===== src/rtl/rom_read_arbiter_if.sv =====
// AXI read-only requester bundle (AR + R channels) used on both arbiter slave ports.
// The master modport is the requester side; slave is the arbiter side.
interface rom_read_arbiter_if #(
    parameter int ID_W  = 8,
    parameter int LEN_W = 4
);
    logic [ID_W-1:0]  arid;
    logic [31:0]      araddr;
    logic [LEN_W-1:0] arlen;
    logic             arvalid;
    logic             arready;
    logic [ID_W-1:0]  rid;
    logic [31:0]      rdata;
    logic [1:0]       rresp;
    logic             rlast;
    logic             rvalid;
    logic             rready;

    modport master (
        output arid, araddr, arlen, arvalid, rready,
        input  arready, rid, rdata, rresp, rlast, rvalid
    );

    modport slave (
        input  arid, araddr, arlen, arvalid, rready,
        output arready, rid, rdata, rresp, rlast, rvalid
    );
endinterface


===== src/rtl/rom_read_arbiter.sv =====
// Burst-granular arbiter sharing one boot-ROM port between two AXI read requesters.
// Define ROM_ARB_FIXED_PRIO_EN for fixed s0 priority; default is round-robin.
module rom_read_arbiter #(
    parameter int ID_W  = 8,
    parameter int LEN_W = 4,
    parameter int AW    = 12
) (
    input  logic                 clk,
    input  logic                 resetn,
    rom_read_arbiter_if.slave    s0,
    rom_read_arbiter_if.slave    s1,
    input  logic [31:0]          DO,
    output logic                 CS,
    output logic                 OE,
    output logic [AW-1:0]        A
);

    typedef enum logic [1:0] {IDLE, FETCH, CAPT, RESP} state_t;

    state_t           r_state;
    state_t           w_state_nxt;
    logic [ID_W-1:0]  r_id;
    logic [AW-1:0]    r_addr;
    logic [LEN_W-1:0] r_len;
    logic [LEN_W-1:0] r_beat;
    logic [31:0]      r_rdata;
    logic             r_gnt;
    logic             w_pick;
    logic             w_any;
    logic             w_ar_hs;
    logic             w_rready;
    logic             w_r_hs;
    logic             w_rlast;
    logic             w_resp0;
    logic             w_resp1;

`ifdef ROM_ARB_FIXED_PRIO_EN
    // s1 only wins when s0 is idle.
    assign w_pick = ~s0.arvalid;
`else
    logic r_last_grant;

    always_comb begin
        w_pick = ~s0.arvalid;
        if (s0.arvalid && s1.arvalid) begin
            w_pick = ~r_last_grant;
        end
    end
`endif

    assign w_any    = s0.arvalid | s1.arvalid;
    assign w_ar_hs  = (r_state == IDLE) && w_any;
    assign w_rready = r_gnt ? s1.rready : s0.rready;
    assign w_r_hs   = (r_state == RESP) && w_rready;
    assign w_rlast  = (r_beat == r_len);

    always_ff @(posedge clk or negedge resetn) begin
        if (!resetn) begin
            r_state <= IDLE;
        end else begin
            r_state <= w_state_nxt;
        end
    end

    always_comb begin
        w_state_nxt = r_state;
        CS          = 1'b0;
        OE          = 1'b0;
        case (r_state)
            IDLE: begin
                if (w_any) begin
                    w_state_nxt = FETCH;
                end
            end
            FETCH: begin
                CS          = 1'b1;
                w_state_nxt = CAPT;
            end
            CAPT: begin
                OE          = 1'b1;
                w_state_nxt = RESP;
            end
            RESP: begin
                if (w_rready) begin
                    w_state_nxt = w_rlast ? IDLE : FETCH;
                end
            end
            default: w_state_nxt = IDLE;
        endcase
    end

    always_ff @(posedge clk or negedge resetn) begin
        if (!resetn) begin
            r_id    <= '0;
            r_addr  <= '0;
            r_len   <= '0;
            r_beat  <= '0;
            r_rdata <= '0;
            r_gnt   <= 1'b0;
        end else begin
            if (w_ar_hs) begin
                r_id   <= w_pick ? s1.arid : s0.arid;
                r_addr <= w_pick ? s1.araddr[AW+1:2] : s0.araddr[AW+1:2];
                r_len  <= w_pick ? s1.arlen : s0.arlen;
                r_gnt  <= w_pick;
                r_beat <= '0;
            end
            if (r_state == CAPT) begin
                r_rdata <= DO;
            end
            // Address wraps naturally at the top of the ROM.
            if (w_r_hs && !w_rlast) begin
                r_addr <= r_addr + 1'b1;
                r_beat <= r_beat + 1'b1;
            end
        end
    end

`ifndef ROM_ARB_FIXED_PRIO_EN
    always_ff @(posedge clk or negedge resetn) begin
        if (!resetn) begin
            r_last_grant <= 1'b1;
        end else if (w_ar_hs) begin
            r_last_grant <= w_pick;
        end
    end
`endif

    assign A = r_addr;

    assign s0.arready = w_ar_hs && !w_pick;
    assign s1.arready = w_ar_hs && w_pick;

    // The idle port's R payload is forced to zero so it never sees another requester's data.
    assign w_resp0 = (r_state == RESP) && !r_gnt;
    assign w_resp1 = (r_state == RESP) && r_gnt;

    assign s0.rvalid = w_resp0;
    assign s0.rid    = w_resp0 ? r_id : '0;
    assign s0.rdata  = w_resp0 ? r_rdata : '0;
    assign s0.rlast  = w_resp0 && w_rlast;
    assign s0.rresp  = 2'b00;

    assign s1.rvalid = w_resp1;
    assign s1.rid    = w_resp1 ? r_id : '0;
    assign s1.rdata  = w_resp1 ? r_rdata : '0;
    assign s1.rlast  = w_resp1 && w_rlast;
    assign s1.rresp  = 2'b00;

endmodule


===== src/flat_wrapper.sv =====
// flat-port wrapper written by rule: the top's interface ports become plain ports
module rom_read_arbiter_flat 
#(
    parameter int ID_W  = 8,
    parameter int LEN_W = 4,
    parameter int AW    = 12
)
  (clk, resetn, DO, CS, OE, A, s0_arid, s0_araddr, s0_arlen, s0_arvalid, s0_rready, s0_arready, s0_rid, s0_rdata, s0_rresp, s0_rlast, s0_rvalid, s1_arid, s1_araddr, s1_arlen, s1_arvalid, s1_rready, s1_arready, s1_rid, s1_rdata, s1_rresp, s1_rlast, s1_rvalid);
  rom_read_arbiter_if #(.ID_W(ID_W), .LEN_W(LEN_W)) s0_i ();
  rom_read_arbiter_if #(.ID_W(ID_W), .LEN_W(LEN_W)) s1_i ();
  input  logic clk;
  input  logic resetn;
  input  logic [31:0] DO;
  output logic CS;
  output logic OE;
  output logic [AW-1:0] A;
  input wire logic [$bits(s0_i.arid)-1:0] s0_arid;
  input wire logic [$bits(s0_i.araddr)-1:0] s0_araddr;
  input wire logic [$bits(s0_i.arlen)-1:0] s0_arlen;
  input wire logic [$bits(s0_i.arvalid)-1:0] s0_arvalid;
  input wire logic [$bits(s0_i.rready)-1:0] s0_rready;
  output wire logic [$bits(s0_i.arready)-1:0] s0_arready;
  output wire logic [$bits(s0_i.rid)-1:0] s0_rid;
  output wire logic [$bits(s0_i.rdata)-1:0] s0_rdata;
  output wire logic [$bits(s0_i.rresp)-1:0] s0_rresp;
  output wire logic [$bits(s0_i.rlast)-1:0] s0_rlast;
  output wire logic [$bits(s0_i.rvalid)-1:0] s0_rvalid;
  input wire logic [$bits(s1_i.arid)-1:0] s1_arid;
  input wire logic [$bits(s1_i.araddr)-1:0] s1_araddr;
  input wire logic [$bits(s1_i.arlen)-1:0] s1_arlen;
  input wire logic [$bits(s1_i.arvalid)-1:0] s1_arvalid;
  input wire logic [$bits(s1_i.rready)-1:0] s1_rready;
  output wire logic [$bits(s1_i.arready)-1:0] s1_arready;
  output wire logic [$bits(s1_i.rid)-1:0] s1_rid;
  output wire logic [$bits(s1_i.rdata)-1:0] s1_rdata;
  output wire logic [$bits(s1_i.rresp)-1:0] s1_rresp;
  output wire logic [$bits(s1_i.rlast)-1:0] s1_rlast;
  output wire logic [$bits(s1_i.rvalid)-1:0] s1_rvalid;
  assign s0_i.arid = s0_arid;
  assign s0_i.araddr = s0_araddr;
  assign s0_i.arlen = s0_arlen;
  assign s0_i.arvalid = s0_arvalid;
  assign s0_i.rready = s0_rready;
  assign s0_arready = s0_i.arready;
  assign s0_rid = s0_i.rid;
  assign s0_rdata = s0_i.rdata;
  assign s0_rresp = s0_i.rresp;
  assign s0_rlast = s0_i.rlast;
  assign s0_rvalid = s0_i.rvalid;
  assign s1_i.arid = s1_arid;
  assign s1_i.araddr = s1_araddr;
  assign s1_i.arlen = s1_arlen;
  assign s1_i.arvalid = s1_arvalid;
  assign s1_i.rready = s1_rready;
  assign s1_arready = s1_i.arready;
  assign s1_rid = s1_i.rid;
  assign s1_rdata = s1_i.rdata;
  assign s1_rresp = s1_i.rresp;
  assign s1_rlast = s1_i.rlast;
  assign s1_rvalid = s1_i.rvalid;
  rom_read_arbiter #(.ID_W(ID_W), .LEN_W(LEN_W), .AW(AW)) u_core (.clk(clk), .resetn(resetn), .s0(s0_i), .s1(s1_i), .DO(DO), .CS(CS), .OE(OE), .A(A));
endmodule

===== config.mk =====
export PLATFORM = ihp-sg13g2
export DESIGN_NAME = rom_read_arbiter_flat
export DESIGN_NICKNAME = d
export VERILOG_FILES = /design/src/rtl/rom_read_arbiter_if.sv /design/src/rtl/rom_read_arbiter.sv /design/src/flat_wrapper.sv
export SDC_FILE = /design/constraint.sdc
export NUM_CORES = 1
export LEC_CHECK = 0
export ABC_AREA = 0
export BUFFER_PORTS_ARGS = -buffer_cell sg13g2_buf_2
export CAP_MARGIN = 0
export CELL_PAD_IN_SITES_DETAIL_PLACEMENT = 1
export CELL_PAD_IN_SITES_GLOBAL_PLACEMENT = 2
export CORE_ASPECT_RATIO = 1.1
export CORE_MARGIN = 24
export CORE_UTILIZATION = 24
export DETAILED_ROUTE_END_ITERATION = 10
export PLACE_DENSITY = 0.86
export SETUP_SLACK_MARGIN = 0.15
export SYNTH_ARGS = -nofsm -noshare
export SYNTH_HDL_FRONTEND = slang
export SYNTH_SLANG_ARGS = --single-unit

===== constraint.sdc =====
create_clock -name clk -period 1.1 [get_ports clk]
set_input_delay 0.055 -clock clk [delete_from_list [all_inputs] [get_ports clk]]
set_output_delay 0.055 -clock clk [all_outputs]
set_load 0.01 [all_outputs]

===== ihp-sg13g2_excerpts/config.mk =====
# Excerpt of ihp-sg13g2/config.mk
# The design's config.mk overrides what is set with ?=.
export DONT_USE_CELLS += \
sg13g2_lgcp_1 \
sg13g2_sighold \
sg13g2_slgcp_1 \
sg13g2_dfrbp_2
export MIN_ROUTING_LAYER    ?= Metal2
export MAX_ROUTING_LAYER    ?= Metal5

===== ihp-sg13g2_excerpts/tech.lef =====
# Excerpt of ihp-sg13g2/lef/sg13g2_tech.lef
LAYER Metal2
  TYPE ROUTING ;
  DIRECTION VERTICAL ;
  PITCH 0.48 ;
  WIDTH 0.20 ;
END Metal2
LAYER Metal3
  TYPE ROUTING ;
  DIRECTION HORIZONTAL ;
  PITCH 0.42 ;
  WIDTH 0.20 ;
END Metal3
LAYER Metal4
  TYPE ROUTING ;
  DIRECTION VERTICAL ;
  PITCH 0.48 ;
  WIDTH 0.20 ;
END Metal4
LAYER Metal5
  TYPE ROUTING ;
  DIRECTION HORIZONTAL ;
  PITCH 0.42 ;
  WIDTH 0.20 ;
END Metal5
# Excerpt of ihp-sg13g2/lef/sg13g2_stdcell.lef
SITE CoreSite
  CLASS CORE ;
  SIZE 0.48 BY 3.78 ;
END CoreSite

===== ihp-sg13g2_excerpts/setRC.tcl =====
# Excerpt of ihp-sg13g2/setRC.tcl
# Resistance in kohm and capacitance in pF, per um of wire. Final timing uses extracted values instead.
set_layer_rc -layer Metal2 -resistance 2.53519E-03 -capacitance 1.69121E-04
set_layer_rc -layer Metal3 -resistance 1.54329E-03 -capacitance 1.82832E-04
set_layer_rc -layer Metal4 -resistance 6.31424E-04 -capacitance 1.66454E-04
set_layer_rc -layer Metal5 -resistance 6.84051E-04 -capacitance 8.57431E-05
set_wire_rc -signal -resistance 2.07259E-03 -capacitance 1.73072E-04
set_wire_rc -clock -resistance 2.48603E-03 -capacitance 1.44812E-04

===== ihp-sg13g2_excerpts/cells.lib =====
/* Parts of the Liberty data used for synthesis and timing (excerpt, values as in the source). It
   holds, for a selection of cell families, the type with the most total area after synthesis (run
   1). Some cells of the worst setup path after layout (run 1) are included. Some of that path's
   arcs have their delay table, in full. The other tables are samples, cut to their first index
   points. Everything else is left out. */
/* ihp-sg13g2/lib/sg13g2_stdcell_typ_1p20V_25C.lib */
library (sg13g2_stdcell_typ_1p20V_25C) {
  delay_model : table_lookup;
  capacitive_load_unit (1,pf);
  leakage_power_unit : "1pW";
  time_unit : "1ns";
  voltage_unit : "1V";
  nom_temperature : 25;
  nom_voltage : 1.2;
  operating_conditions (sg13g2_stdcell_typ_1p20V_25C) {
    process : 1;
    temperature : 25;
    voltage : 1.2;
  }
  power_lut_template (POWER_7x7ds1) {
    variable_1 : input_transition_time;
    variable_2 : total_output_net_capacitance;
  }
  lu_table_template (TIMING_DELAY_7x7ds1) {
    variable_1 : input_net_transition;
    variable_2 : total_output_net_capacitance;
  }
  power_lut_template (passive_POWER_7x1ds1) {
    variable_1 : input_transition_time;
  }
  cell (sg13g2_and2_1) {
    area : 9.072;
    cell_leakage_power : 137.61;
    pin (X) {
      direction : "output";
      function : "(A*B)";
    }
    pin (A) {
      direction : "input";
      capacitance : 0.00254256;
    }
    pin (B) {
      direction : "input";
      capacitance : 0.00253612;
    }
  }
  cell (sg13g2_buf_16) {
    area : 45.36;
    pin (X) {
      direction : "output";
      function : "A";
      timing () {
        related_pin : "A";
        timing_sense : positive_unate;
        timing_type : combinational;
        cell_rise (TIMING_DELAY_7x7ds1) {
          index_1 ("0.0186, 0.0966, 0.174, 0.3294, 0.6408, 1.263, 2.5074");
          index_2 ("0.001, 0.3744, 0.624, 1.0368, 1.728, 2.88, 4.8");
          values ( \
            "0.0559696, 0.129942, 0.174003, 0.246122, 0.366899, 0.567565, 0.901839", \
            "0.09361, 0.168776, 0.212744, 0.284899, 0.405533, 0.606663, 0.940961", \
            "0.118026, 0.195208, 0.238981, 0.311206, 0.431669, 0.632459, 0.966917", \
            "0.153532, 0.234971, 0.278392, 0.350112, 0.470125, 0.670778, 1.00496", \
            "0.20233, 0.294003, 0.336776, 0.408536, 0.527923, 0.72739, 1.06152", \
            "0.267844, 0.375442, 0.419163, 0.490642, 0.60992, 0.808407, 1.14129", \
            "0.357741, 0.487835, 0.534002, 0.609052, 0.728364, 0.926306, 1.25873" \
          );
        }
      }
    }
    pin (A) {
      direction : "input";
      capacitance : 0.0170499;
    }
  }
  cell (sg13g2_dfrbpq_1) {
    area : 48.9888;
    cell_leakage_power : 510.516;
    pin (Q) {
      direction : "output";
      function : "IQ";
    }
    pin (CLK) {
      direction : "input";
      capacitance : 0.00276968;
      internal_power () {
        rise_power (passive_POWER_7x1ds1) {
          index_1 ("0.0186, 0.0966");
          values ( \
            "0.0110468, 0.0106605" \
          );
        }
      }
    }
    pin (D) {
      direction : "input";
      capacitance : 0.00141962;
    }
    pin (RESET_B) {
      direction : "input";
      capacitance : 0.00508666;
    }
    ff (IQ,IQN) {
      clear : "RESET_B'";
      clocked_on : "CLK";
      next_state : "D";
    }
  }
  cell (sg13g2_dfrbpq_2) {
    area : 50.8032;
    pin (Q) {
      direction : "output";
      function : "IQ";
      timing () {
        related_pin : "CLK";
        timing_sense : non_unate;
        timing_type : rising_edge;
        cell_rise (TIMING_DELAY_7x7ds1) {
          index_1 ("0.0186, 0.0966, 0.174, 0.3294, 0.6408, 1.263, 2.5074");
          index_2 ("0.001, 0.0468, 0.078, 0.1296, 0.216, 0.36, 0.6");
          values ( \
            "0.167479, 0.239245, 0.282804, 0.354412, 0.474129, 0.673521, 1.006", \
            "0.205028, 0.276785, 0.320311, 0.392013, 0.511729, 0.711206, 1.04357", \
            "0.230715, 0.302456, 0.345941, 0.417511, 0.537241, 0.736556, 1.0695", \
            "0.269105, 0.340814, 0.384362, 0.455974, 0.575667, 0.774967, 1.10725", \
            "0.3243, 0.396061, 0.439583, 0.511148, 0.630938, 0.830225, 1.16242", \
            "0.400433, 0.47233, 0.515871, 0.587529, 0.707205, 0.906748, 1.23883", \
            "0.502744, 0.575123, 0.618683, 0.690349, 0.810033, 1.00941, 1.34157" \
          );
        }
      }
    }
    pin (CLK) {
      direction : "input";
      capacitance : 0.00277906;
    }
    pin (D) {
      direction : "input";
      capacitance : 0.00142328;
    }
    pin (RESET_B) {
      direction : "input";
      capacitance : 0.00513072;
    }
    ff (IQ,IQN) {
      clear : "RESET_B'";
      clocked_on : "CLK";
      next_state : "D";
    }
  }
  cell (sg13g2_mux2_1) {
    area : 18.144;
    cell_leakage_power : 246.339;
    pin (X) {
      direction : "output";
      function : "(!S*A0)+(S*A1)";
      internal_power () {
        related_pin : "S";
        rise_power (POWER_7x7ds1) {
          index_1 ("0.0186, 0.0966, 0.174");
          index_2 ("0.001, 0.0234, 0.039");
          values ( \
            "0.00907677, 0.00945737, 0.00948487", \
            "0.00898543, 0.00934673, 0.00940513", \
            "0.00895423, 0.00924473, 0.00930633" \
          );
        }
      }
    }
    pin (A0) {
      direction : "input";
      capacitance : 0.00278055;
    }
    pin (A1) {
      direction : "input";
      capacitance : 0.00288461;
    }
    pin (S) {
      direction : "input";
      capacitance : 0.00505031;
    }
  }
}

Yosys cells after proc, flatten, opt, wreduce, memory -nomap -nowiden
Cells that the tools add are included.
W data, S select, Z words.

storage, ports and cells
  flip-flop bits (word level) = 64
  input bits = 126
  output and inout bits = 104
  word-level logic and storage cells = 54

operators by class
  add/subtract/negate cells = 2
  equal/unequal tests = 6
  multiplexer cells = 19
  bitwise logic cells = 3
  reduce and logical (&&, ||, !) cells = 16

operators with widths
  kind                     count
  $mux W32                 2
  $mux W12                 3
  $mux W8                  3
  $add A12 B1 Y12 const B  1
  $mux W4                  3
  $logic_and A1 B1 Y1      10
  $pmux W2 S4              1
  $mux W1                  5
  $add A4 B1 Y4 const B    1
  $eq A2 B2 Y1 const B     2
  $eq A4 B4 Y1             1
  $mux W2                  2
  $ne A2 B1 Y1 const B     2
  $logic_not A1 Y1         3
  $eq A2 B1 Y1 const B     1
  $logic_not A2 Y1         1
  $not A1 Y1               2
  $reduce_and A2 Y1        1
  $reduce_bool A2 Y1       1
  $or A1 B1 Y1             1

Logic depth before layout (Yosys ltp)
Gate-level depths: netlist (run 1).

  depth after elaboration = 5
  mapped depth = 7
  mapped depth without buffers = 5

Worst setup path after synthesis (run 1)
Ideal clock, no wire load.

  path kind = reg-to-reg
  start = reg u_core.r_addr[2] (netlist: u_core.A[2])
  end = reg u_core.r_addr[7] (netlist: u_core.A[7])
  library setup time = 0.121 ns
  arrival time = 0.971 ns
  required time = 0.979 ns
  slack = 0.008 ns
  stages on the path, launching flop included = 6
  path buffers = 0
  clock period less this slack = 1.092 ns
  cell sequence = dfrbpq_1 -> and4_2 -> and4_1 -> nand4_1 -> and3_1 -> or3_1

between the ends
  word-level cells in the longest chain between the ends = 2

RTL lines
  item                    RTL line                 source
  from (decl)             rom_read_arbiter.sv:23   logic [AW-1:0] r_addr;
  from (signal assigned)  rom_read_arbiter.sv:103  r_addr <= w_pick ? s1.araddr[AW+1:2] : s0.araddr[AW+1:2];
  from (signal assigned)  rom_read_arbiter.sv:113  r_addr <= r_addr + 1'b1;
  $add A12 B1 Y12         rom_read_arbiter.sv:113
  $mux W12                rom_read_arbiter.sv:112  if (w_r_hs && !w_rlast) begin

Every way passes these cells.
A chain may end at the register's enable or synchronous reset.

Worst setup path in the final report (run 1)
  start = reg u_core.r_state[0]
  end = out s0_rdata[27]

between the ends
  word-level cells in the longest chain between the ends = 3

RTL lines
  item                    RTL line                 source
  from (decl)             rom_read_arbiter.sv:20   state_t r_state;
  from (signal assigned)  rom_read_arbiter.sv:61   r_state <= w_state_nxt;
  $eq A2 B2 Y1            rom_read_arbiter.sv:135  assign w_resp0 = (r_state == RESP) && !r_gnt;
  $logic_and A1 B1 Y1     rom_read_arbiter.sv:135
  $mux W32                rom_read_arbiter.sv:140  assign s0.rdata = w_resp0 ? r_rdata : '0;
  to (decl)               flat_wrapper.sv:24       output wire logic [$bits(s0_i.rdata)-1:0] s0_rdata;

Every way passes these cells.

The excerpt's cells in the synthesized netlist (run 1)
instances and area
  cell type         count  area (µm²)
  dfrbpq_1          64     3135.3
  mux2_1            47     852.8
  and2_1            87     789.3
  other types (26)  168    1521.8
  all cells         366    6299.1

Slew, load and delay along the final worst setup path (run 1)
Loads are pin plus wire capacitance. Wire resistance can move a delay away from a plain table lookup.

launch
  path kind = reg-to-output
  clock arrival at the launching flip-flop = 0.2950 ns

arcs
  cell type  pins    transitions  wire delay to the input (ns)  input transition (ns)  load (pF)  cell delay (ns)  arrival at the output (ns)
  dfrbpq_2   CLK->Q  rise->rise   0.0000                        0.0279                 0.0143     0.1927           0.4878
  and2_2     A->X    rise->rise   0.0003                        0.0424                 0.0125     0.1127           0.6008
  nor2b_2    B_N->Y  rise->rise   0.0001                        0.0429                 0.0192     0.1443           0.7452
  buf_8      A->X    rise->rise   0.0002                        0.0957                 0.0803     0.1230           0.8684
  buf_16     A->X    rise->rise   0.0034                        0.0543                 0.0355     0.0799           0.9517
  and2_1     B->X    rise->rise   0.0002                        0.0241                 0.0092     0.0980           1.0500
  buf_2      A->X    rise->rise   0.0002                        0.0495                 0.0170     0.0955           1.1456

at the end point
  arrival time = 1.1459 ns
  required time = 1.0450 ns
  slack = -0.1009 ns

==> flow_summary_export.csv, run 1 <==
group,metric,value,unit
global_routing,grt_start_max_net_pins,17,
timing,slew_headroom,90.53,%
drt,num_vias,3902,
setup_path,worst_setup_path_start_kind,"register",
setup_path,rr_worst_depth,9,
drt,ant_nets,0,
clocking,cts_tree,"built",
yosys,synth_common_cells,"and2_1, dfrbpq_1, mux2_1, nand2_1, buf_1",
timing,grt_setup_unrepaired,"true",
drt,drc,0,
drt,first_pass_iters,4,
clocking,h-tree-depth,4,
timing,fin_skew,0.009164,ns
setup_path,critPathCapture,"s0_rdata[27]",
timing,drv_slew,0,
setup_path,crit_fanout,8,
setup_path,end_kind,"output port",
run_status,status,"finished, violations left",
setup_path,reg2reg_to,"u_core.r_id[5]",
clocking,clkTransAtPathRegs,0.03,ns
global_routing,grt_pass1_vias,4325,
timing,setup_viol,95,
power,p_per_area,1328,nW/um^2
power,leakagePower,949.0,nW
setup_path,path_class,"reg -> out",
setup_path,startpoint,"u_core.r_state[0]",
yosys,avgSynthCellArea,17.21,sq um
floorplan,die_height,217.9,um
yosys,yosysMostFrequentCell,"and2_1",
floorplan,dieWidth,202.5,um
global_routing,grt_use_total,6.764,%
placed_design,dp_hpwl,16890,um
timing,worst_slew_pin_slew,0.2375,ns
timing,fin_tns_setup,-4.966,ns
finish,antennaDiodeCount,0,
floorplan,tap_cells,0,
timing,fin_ws,-0.1009,ns
clocking,cts_buffer_depth,2,
floorplan,die-area,44120,sq um
global_routing,grt_pass1_wl,33440,um
finish,drive_gt1_share,39.56,%
placed_design,portBuffers,185,
drt,postRouteWirelength,23260,um
floorplan,io_pins,230,
worst_hold_path,hp-class,"in -> reg",
drt,wire_per_inst,32.17,um
timing,finalCritPeriodShare,109.2,%
floorplan,rows,44,
clocking,cts-root-buf,"buf_8",
floorplan,initial_core_util,24.58,%
finish,final_net_count,836,
run_status,violations,"fanout limit, setup timing",
drt,drtIter0Drc,169,
yosys,synth_top_area_cell,"dfrbpq_1",
yosys,ys.flop_type,"dfrbpq_1",
power,peakVddDrop,0.01195,V
drt,viasPerCell,5.397,
setup_path,reg2reg_from,"u_core.r_state[0]",
timing,fmax,0.8327,GHz
setup_path,r2r_setup_slack,-0.09,ns
yosys,yosys.area.top_type_share,49.77,%
yosys,synth_cell_types,29,
finish,area_growth,79.23,%
clocking,cts-buffers-inserted,17,
global_routing,grt-ovfl-total,0,
timing,fanout_violations,1,
timing,finalCriticalPeriod,1.201,ns
job,maxCapViolations,0,
clocking,clk_latency,0.30,ns
clocking,cts.sink_count,64,
setup_path,arrival,1.15,ns
placed_design,gp_congestion,0.5976,
global_routing,grt_antenna_before_repair,0,
yosys,synthTopCellsByArea,"dfrbpq_1, mux2_1, and2_1",
yosys,yosysSeqAreaShare,49.77,%
yosys,yosys_warnings,1,
yosys,synth_seq_cells,64,
setup_path,crit_required,1.04,ns
power,total_power,15.00,mW
timing,finalHoldViolCount,0,
yosys,synth_cells,366,
floorplan,fp.coreArea,25630,sq um
yosys,netlist_area,6300,sq um
==> worst min path at each step <==
stage                          end  cells after the start          start  slack (ns)
2_1_floorplan         u_core.A[10]                      0         resetn        0.15
3_3_place_gp        u_core.r_id[7]                      3     s0_arid[7]        0.22
3_5_place_dp        u_core.r_id[7]                      3     s0_arid[7]        0.22
4_1_cts                u_core.A[5]                      4   s1_araddr[7]        0.01
5_1_grt        u_core.r_last_grant                      1         resetn        0.03
6_report               u_core.A[8]                      3  s1_araddr[10]        0.02
==> cell type report <==
type                       count  area, sq um
timing repair buffer         350         4282
sequential                    64         3159
clock buffer                  32        858.2
tie                            4        29.03
fill                        1738        14340
inverter                      10        54.43
multi-input combinational    263         2908
==> placed cells by master (no fill, tap or decap), types with 3 or more instances in the layout <==
master,count
buf_2,192
o21ai_1,14
nand4_1,7
nor2_2,3
nor2b_2,4
tielo,4
nand2b_1,4
a22oi_1,13
nor2_1,12
dfrbpq_2,13
nand2_1,31
nor3_1,3
a21o_1,3
a21oi_1,6
nand3_1,7
and2_2,5
inv_1,10
xnor2_1,4
mux2_1,47
and3_1,3
dlygate4sd3_1,56
buf_16,23
dfrbpq_1,51
nand2_2,3
buf_1,71
buf_8,38
and2_1,82
==> through the flow <==
stage	hold slack (ns)	worst slack (ns)	std cells	cell area [sq um]	util [%]
final	0.02457	-0.1009	723	11290	44.06
after floorplan	0.1485	0.1067	369	6332	-
after CTS	0.01479	-0.09938	710	11040	43.10
after detailed placement	0.2199	-0.07076	591	8441	32.94
after global routing	0.02527	-0.1903	723	11290	44.06
after global placement	0.2173	0.02352	591	8441	32.94
==> sequential cells by signal, indices dropped and copies added, names as in the netlist <==
signal               flops
u_core.r_gnt             1
u_core.r_last_grant      1
u_core.r_rdata          32
u_core.r_id              8
u_core.r_len             4
u_core.r_state           2
u_core.r_beat            4
u_core.A                12
==> timing repair <==
action,in CTS,in global routing
setup buffers,31,13
hold buffers,56,0
setup endpoints to repair,142,142
pin swaps,25,9
hold endpoints to repair,45,0
gates resized for setup,87,14
==> metal layers <==
metal | vias up | global-route usage (%) | wire [um]
Metal1 | 1989 | - | -
Metal2 | 1880 | 17.19 | 13040
Metal3 | 33 | 10.52 | 10010
Metal4 | 0 | 0.08937 | 209
Metal5 | - | 0 | 0
==> critical path, cell delays in order, from the launching register on <==
cell      delay [ns]
dfrbpq_2        0.19
and2_2          0.11
nor2b_2         0.14
buf_8           0.12
buf_16          0.08
and2_1          0.10
buf_2           0.10
==> cell families after synthesis <==
kind of cell	count (synthesis)	share of synthesized area (%)
and+or+nand+nor	172	24.28
DFF	64	49.77
muxes	48	13.85
AOI/OAI and AO/OA	38	6.185
buffers and inverters	38	4.637
xor gates and xnor gates	5	1.152
other	1	0.1152
==> report_power, final <==
| group | total [mW] | internal (mW) | switching [mW] |
|---|---|---|---|
| combinational | 6.55 | 3.85 | 2.69 |
| clock | 3.22 | 2.33 | 0.893 |
| sequential | 5.23 | 4.71 | 0.525 |
(Power assumes the default switching activity.)
==> run 2, diff against run 1 <==
--- a/config.mk
+++ b/config.mk
@@ -15,6 +15,7 @@
 export CORE_UTILIZATION = 24
 export DETAILED_ROUTE_END_ITERATION = 10
 export PLACE_DENSITY = 0.86
+export REMOVE_ABC_BUFFERS = 1
 export SETUP_SLACK_MARGIN = 0.15
 export SYNTH_ARGS = -nofsm -noshare
 export SYNTH_HDL_FRONTEND = slang
==> flow_summary_export.csv, run 2 (same netlist as run 1, synthesis figures left out) <==
group,metric,value,unit
run_status,status,"finished, violations left",
run_status,violations,"fanout limit, setup timing",
floorplan,die_height,217.9,um
floorplan,tap_cells,0,
power,leakagePower,926.6,nW
timing,slew_headroom,90.50,%
setup_path,crit_chain,"buf_1, buf_2, nor2_2, buf_2, nor2b_2, and2_2, buf_8, buf_8",
finish,final_common_cell,"buf_2",
setup_path,end_kind,"output port",
finish,antennaDiodeCount,0,
clocking,cts-buffers-inserted,17,
power,p_per_area,1299,nW/um^2
power,p_int,11.25,mW
power,clock_power_share,19.4,%
setup_path,crit_required,1.04,ns
global_routing,grt_start_max_net_pins,17,
finish,drive_gt1_share,44.34,%
clocking,h-tree-depth,4,
timing,setup_viol,116,
timing,finalCritPeriodShare,117.6,%
worst_hold_path,hp-class,"in -> reg",
setup_path,path_class,"reg -> out",
timing,finalCriticalPeriod,1.294,ns
setup_path,cp_slowest_cell,"dfrbpq_2",
setup_path,cp.depth,8,
placed_design,gp_congestion,0.6244,
job,maxCapViolations,0,
floorplan,io_pins,230,
setup_path,rr_worst_depth,10,
worst_hold_path,min_path_cells,4,
drt,num_vias,4052,
floorplan,die-area,44120,sq um
finish,largest_register_ffs,32,
placed_design,dp_hpwl,17450,um
finish,final_net_count,852,
floorplan,initial_core_util,24.58,%
power,swShare,27.68,%
finish,final_area,11980,sq um
finish,utilization,46.74,%
setup_path,cpPeakStageDelay,0.18,ns
power,p_sw,4.308,mW
timing,drv_slew,0,
global_routing,grt_antenna_before_repair,0,
drt,first_pass_iters,4,
setup_path,critical-path-top-delay-family,"buffers and inverters",
finish,multi_input_area,2992,sq um
setup_path,crit_fanout,3,
global_routing,grt-ovfl-total,0,
setup_path,arrival,1.24,ns
drt,ant_nets,0,
clocking,cts.sink_count,64,
floorplan,fp.coreArea,25630,sq um
drt,drc,0,
power,peakVddDrop,0.008855,V
setup_path,cp_num_buf_inv,5,
setup_path,worst_setup_path_start_kind,"register",
placed_design,dp_slack,-0.1008,ns
finish,regArea,3152,sq um
clocking,cts_buffer_depth,2,
global_routing,grt_pass1_vias,4255,
clocking,cts-root-buf,"buf_8",
floorplan,rows,44,
clocking,clkTransAtPathRegs,0.03,ns
power,p_comb_share,47.1,%
finish,area_growth,90.15,%
placed_design,portBuffers,185,
drt,postRouteWirelength,25180,um
global_routing,grt_use_total,7.065,%
finish,top_register,"u_core.r_rdata",
timing,fmax,0.7730,GHz
clocking,cts_tree,"built",
finish,mostFrequentLayoutCells,"buf_2, and2_1, dlygate4sd3_1",
power,total_power,15.56,mW
drt,viasPerCell,5.597,
finish,fillers,1691,
timing,fanout_violations,1,
timing,fin_skew,0.001759,ns
clocking,clk_latency,0.29,ns
timing,fin_ws,-0.1936,ns
timing,grt_setup_unrepaired,"true",
floorplan,dieWidth,202.5,um
drt,drtIter0Drc,252,
placed_design,dpl_cell_area,8493,sq um
timing,worst_slew_pin_slew,0.2382,ns
timing,finalHoldViolCount,0,
global_routing,grt_pass1_wl,34370,um
drt,wire_per_inst,34.77,um
timing,fin_tns_setup,-10.00,ns
power,seqPwrFrac,33.5,%
-- run 2: final cells by class --
cell class,instances,area share [%]
Clock buffer,17,6.256
Inverter,10,0.4544
Multi-Input combinational cell,263,24.98
Sequential cell,64,26.31
Tie cell,4,0.2424
Timing Repair Buffer,366,41.76
-- run 2: final timing paths --
path | startpoint | endpoint | slack, ns
worst min-delay path | s1_araddr[7] | u_core.A[5] | 0.02
worst max-delay path | u_core.r_state[0] | s0_arready | -0.19
worst min register to register | u_core.r_last_grant | u_core.r_last_grant | 0.33
min in group asynchronous | resetn | u_core.r_id[5] | 0.04
max in group asynchronous | resetn | u_core.r_beat[1] | 0.71
worst max register to register | u_core.r_state[0] | u_core.A[1] | -0.13
-- run 2: power groups by stage --
stage                     clock, mW  combinational [mW]  sequential [mW]
after global routing           3.15                7.83             5.31
after global placement            0                4.78             5.15
final                          3.02                7.33             5.21
after detailed placement          0                4.93             5.20
after floorplan                   0                2.43             5.11
after CTS                      3.06                6.15             5.19
-- run 2: stage by stage --
| stage | hold WS, ns | instances |
|---|---|---|
| 2_1_floorplan | 0.1485 | 341 |
| 3_3_place_gp | 0.2163 | 596 |
| 3_5_place_dp | 0.2198 | 596 |
| 4_1_cts | 0.004842 | 699 |
| 5_1_grt | 0.01210 | 724 |
| 6_report | 0.01792 | 724 |
-- run 2: worst register-to-register path, stage by stage, from the launching register on --
cell and delay (ns):
dfrbpq_2 0.18, buf_1 0.08, buf_2 0.08, nor2_2 0.07, buf_2 0.10, nand2b_2 0.08
buf_8 0.10, o21ai_1 0.04, buf_2 0.13, o21ai_1 0.06, a221oi_1 0.16
-- run 2: layer usage --
layer   part of all wire [%]  wire (um)  GRT usage, %  up-vias
Metal1                     -          -             -     2005
Metal2                    57      14370         18.36     1963
Metal3                    41      10270         10.59       82
Metal4                   2.1        529        0.1986        2
Metal5                 0.020          5             0        -
-- run 2: what timing repair did --
item,CTS,global route
resized for setup,92,80
setup endpoints to repair,145,144
pin swaps,25,41
setup buffers,29,25
endpoints found under the hold margin,46,0
hold buffers,57,0
==> run 3, diff against run 2 <==
--- a/config.mk
+++ b/config.mk
@@ -11,10 +11,11 @@
 export CELL_PAD_IN_SITES_DETAIL_PLACEMENT = 1
 export CELL_PAD_IN_SITES_GLOBAL_PLACEMENT = 2
 export CORE_ASPECT_RATIO = 1.1
-export CORE_MARGIN = 24
+export CORE_MARGIN = 22
 export CORE_UTILIZATION = 24
 export DETAILED_ROUTE_END_ITERATION = 10
 export PLACE_DENSITY = 0.86
+export RECOVER_POWER = 100
 export REMOVE_ABC_BUFFERS = 1
 export SETUP_SLACK_MARGIN = 0.15
 export SYNTH_ARGS = -nofsm -noshare
==> flow_summary_export.csv, run 3 (same netlist as run 1, synthesis figures left out) <==
group,metric,value,unit
setup_path,cp_num_buf_inv,3,
placed_design,gp_congestion,0.5824,
finish,final_common_cell,"buf_2",
timing,finalCriticalPeriod,1.224,ns
timing,grt_setup_unrepaired,"true",
finish,area_growth,81.02,%
setup_path,crit_chain,"and2_2, nor2b_2, buf_8, buf_8, and2_1, buf_2",
power,peakVddDrop,0.01267,V
drt,first_pass_iters,4,
placed_design,placed_cells,594,
floorplan,die-area,42460,sq um
drt,drtIter0Drc,208,
setup_path,cp_slowest_cell,"dfrbpq_2",
floorplan,initial_core_util,24.58,%
clocking,cts-root-buf,"buf_8",
timing,fin_ws,-0.1236,ns
setup_path,crit_fanout,6,
timing,fin_skew,0.007089,ns
placed_design,dpl_cell_area,8426,sq um
floorplan,tap_cells,0,
run_status,violations,"fanout limit, setup timing",
clocking,cts_buffer_depth,2,
timing,drv_slew,0,
timing,setup_viol,99,
setup_path,critical-path-top-delay-family,"simple AND/OR/NAND/NOR gates",
finish,utilization,44.50,%
timing,worst_slew_pin_slew,0.2296,ns
clocking,clk_latency,0.29,ns
finish,fin_cells,721,
timing,fmax,0.8173,GHz
clocking,cts-buffers-inserted,17,
setup_path,path_class,"reg -> out",
drt,num_vias,3985,
timing,slew_headroom,90.84,%
floorplan,die_height,213.9,um
floorplan,dieWidth,198.5,um
timing,finalCritPeriodShare,111.2,%
finish,mostFrequentLayoutCells,"buf_2, and2_1, buf_1",
global_routing,grt_pass1_wl,34310,um
finish,top_register,"u_core.r_rdata",
floorplan,rows,44,
global_routing,grt_use_total,7.343,%
finish,antennaDiodeCount,0,
run_status,status,"finished, violations left",
timing,fanout_violations,1,
drt,viasPerCell,5.527,
setup_path,arrival,1.17,ns
global_routing,grt_pass1_vias,4262,
setup_path,end_kind,"output port",
setup_path,worst_setup_path_start_kind,"register",
clocking,cts.sink_count,64,
clocking,clkTransAtPathRegs,0.03,ns
floorplan,fp.coreArea,25630,sq um
global_routing,grt_antenna_before_repair,0,
setup_path,crit_required,1.04,ns
finish,final_area,11400,sq um
worst_hold_path,hp-class,"in -> reg",
placed_design,dp_slack,-0.06729,ns
drt,ant_nets,0,
timing,hold_slack,0.03039,ns
finish,largest_register_ffs,32,
setup_path,path_common_cell,"buf_8",
floorplan,io_pins,230,
drt,drc,0,
drt,wire_per_inst,34.36,um
global_routing,grt_start_max_net_pins,17,
placed_design,portBuffers,185,
finish,drive_gt1_share,39.39,%
power,leakagePower,950.3,nW
job,maxCapViolations,0,
clocking,cts_tree,"built",
global_routing,grt-ovfl-total,0,
setup_path,cpPeakStageDelay,0.18,ns
placed_design,dp_hpwl,17140,um
power,p_per_area,1321,nW/um^2
timing,finalHoldViolCount,0,
finish,final_net_count,849,
clocking,h-tree-depth,4,
drt,postRouteWirelength,24770,um
==> run 3: cell types whose count changed in the layout (fill, tap and decap cells not counted), sizes merged <==
cell and change:
buf -3
==> run 3: layout make-up <==
class	count	area (sq um)
Fill cell	1709	14220
Timing Repair Buffer	363	4476
Sequential cell	64	3153
Multi-Input combinational cell	263	2941
Clock buffer	17	749.3
Inverter	10	54.43
Tie cell	4	29.03
==> run 3: worst min-delay path: cells and delay by family <==
| kind | cells | cell delay [ns] |
|---|---|---|
| simple gates | 1 | 0.07 |
| buf+inv | 1 | 0.06 |
| compound gates | 2 | 0.10 |
==> run 3: path summary, 6_finish.rpt <==
path,from,endpoint,slack (ns),cells after the start
max,u_core.r_state[1],s0_rdata[14],-0.12,6
min,s1_araddr[12],u_core.A[10],0.03,4
max reg2reg,u_core.r_state[1],u_core.r_rdata[10],-0.04,9
min reg2reg,u_core.r_last_grant,u_core.r_last_grant,0.32,1
max in group asynchronous,resetn,u_core.r_rdata[20],0.45,3
min in group asynchronous,resetn,u_core.r_beat[2],0.10,1
==> run 3: repair_timing <==
item	in CTS	in global routing
cloned	0	0
setup buffers	34	19
hold buffers	57	0
pin swaps	26	33
setup endpoints to repair	143	151
hold endpoints to repair	46	0
resized for setup	105	35
==> run 3: power by group <==
group / switching (mW) / internal [mW] / total [mW]
registers: 0.536 / 4.70 / 5.24
logic: 2.84 / 3.95 / 6.79
clock network: 0.863 / 2.17 / 3.04
==> run 3: layer usage <==
metal / routed length, um / GRT usage (%) / part of all wire, % / vias up
Metal2: 14350 / 19.41 / 58 / 1930
Metal1: - / - / - / 1989
Metal3: 9878 / 10.88 / 40 / 66
Metal4: 544 / 0.09500 / 2.2 / 0
Metal5: 0 / 0 / 0 / -
==> run 3: metrics by stage <==
step | setup TNS (ns) | power [mW]
after detailed placement | -0.9538 | 9.957
after global placement | -0.02007 | 9.741
after floorplan | -39.92 | 7.533
after global routing | -13.52 | 15.77
after CTS | -5.306 | 14.57
final | -5.702 | 15.06
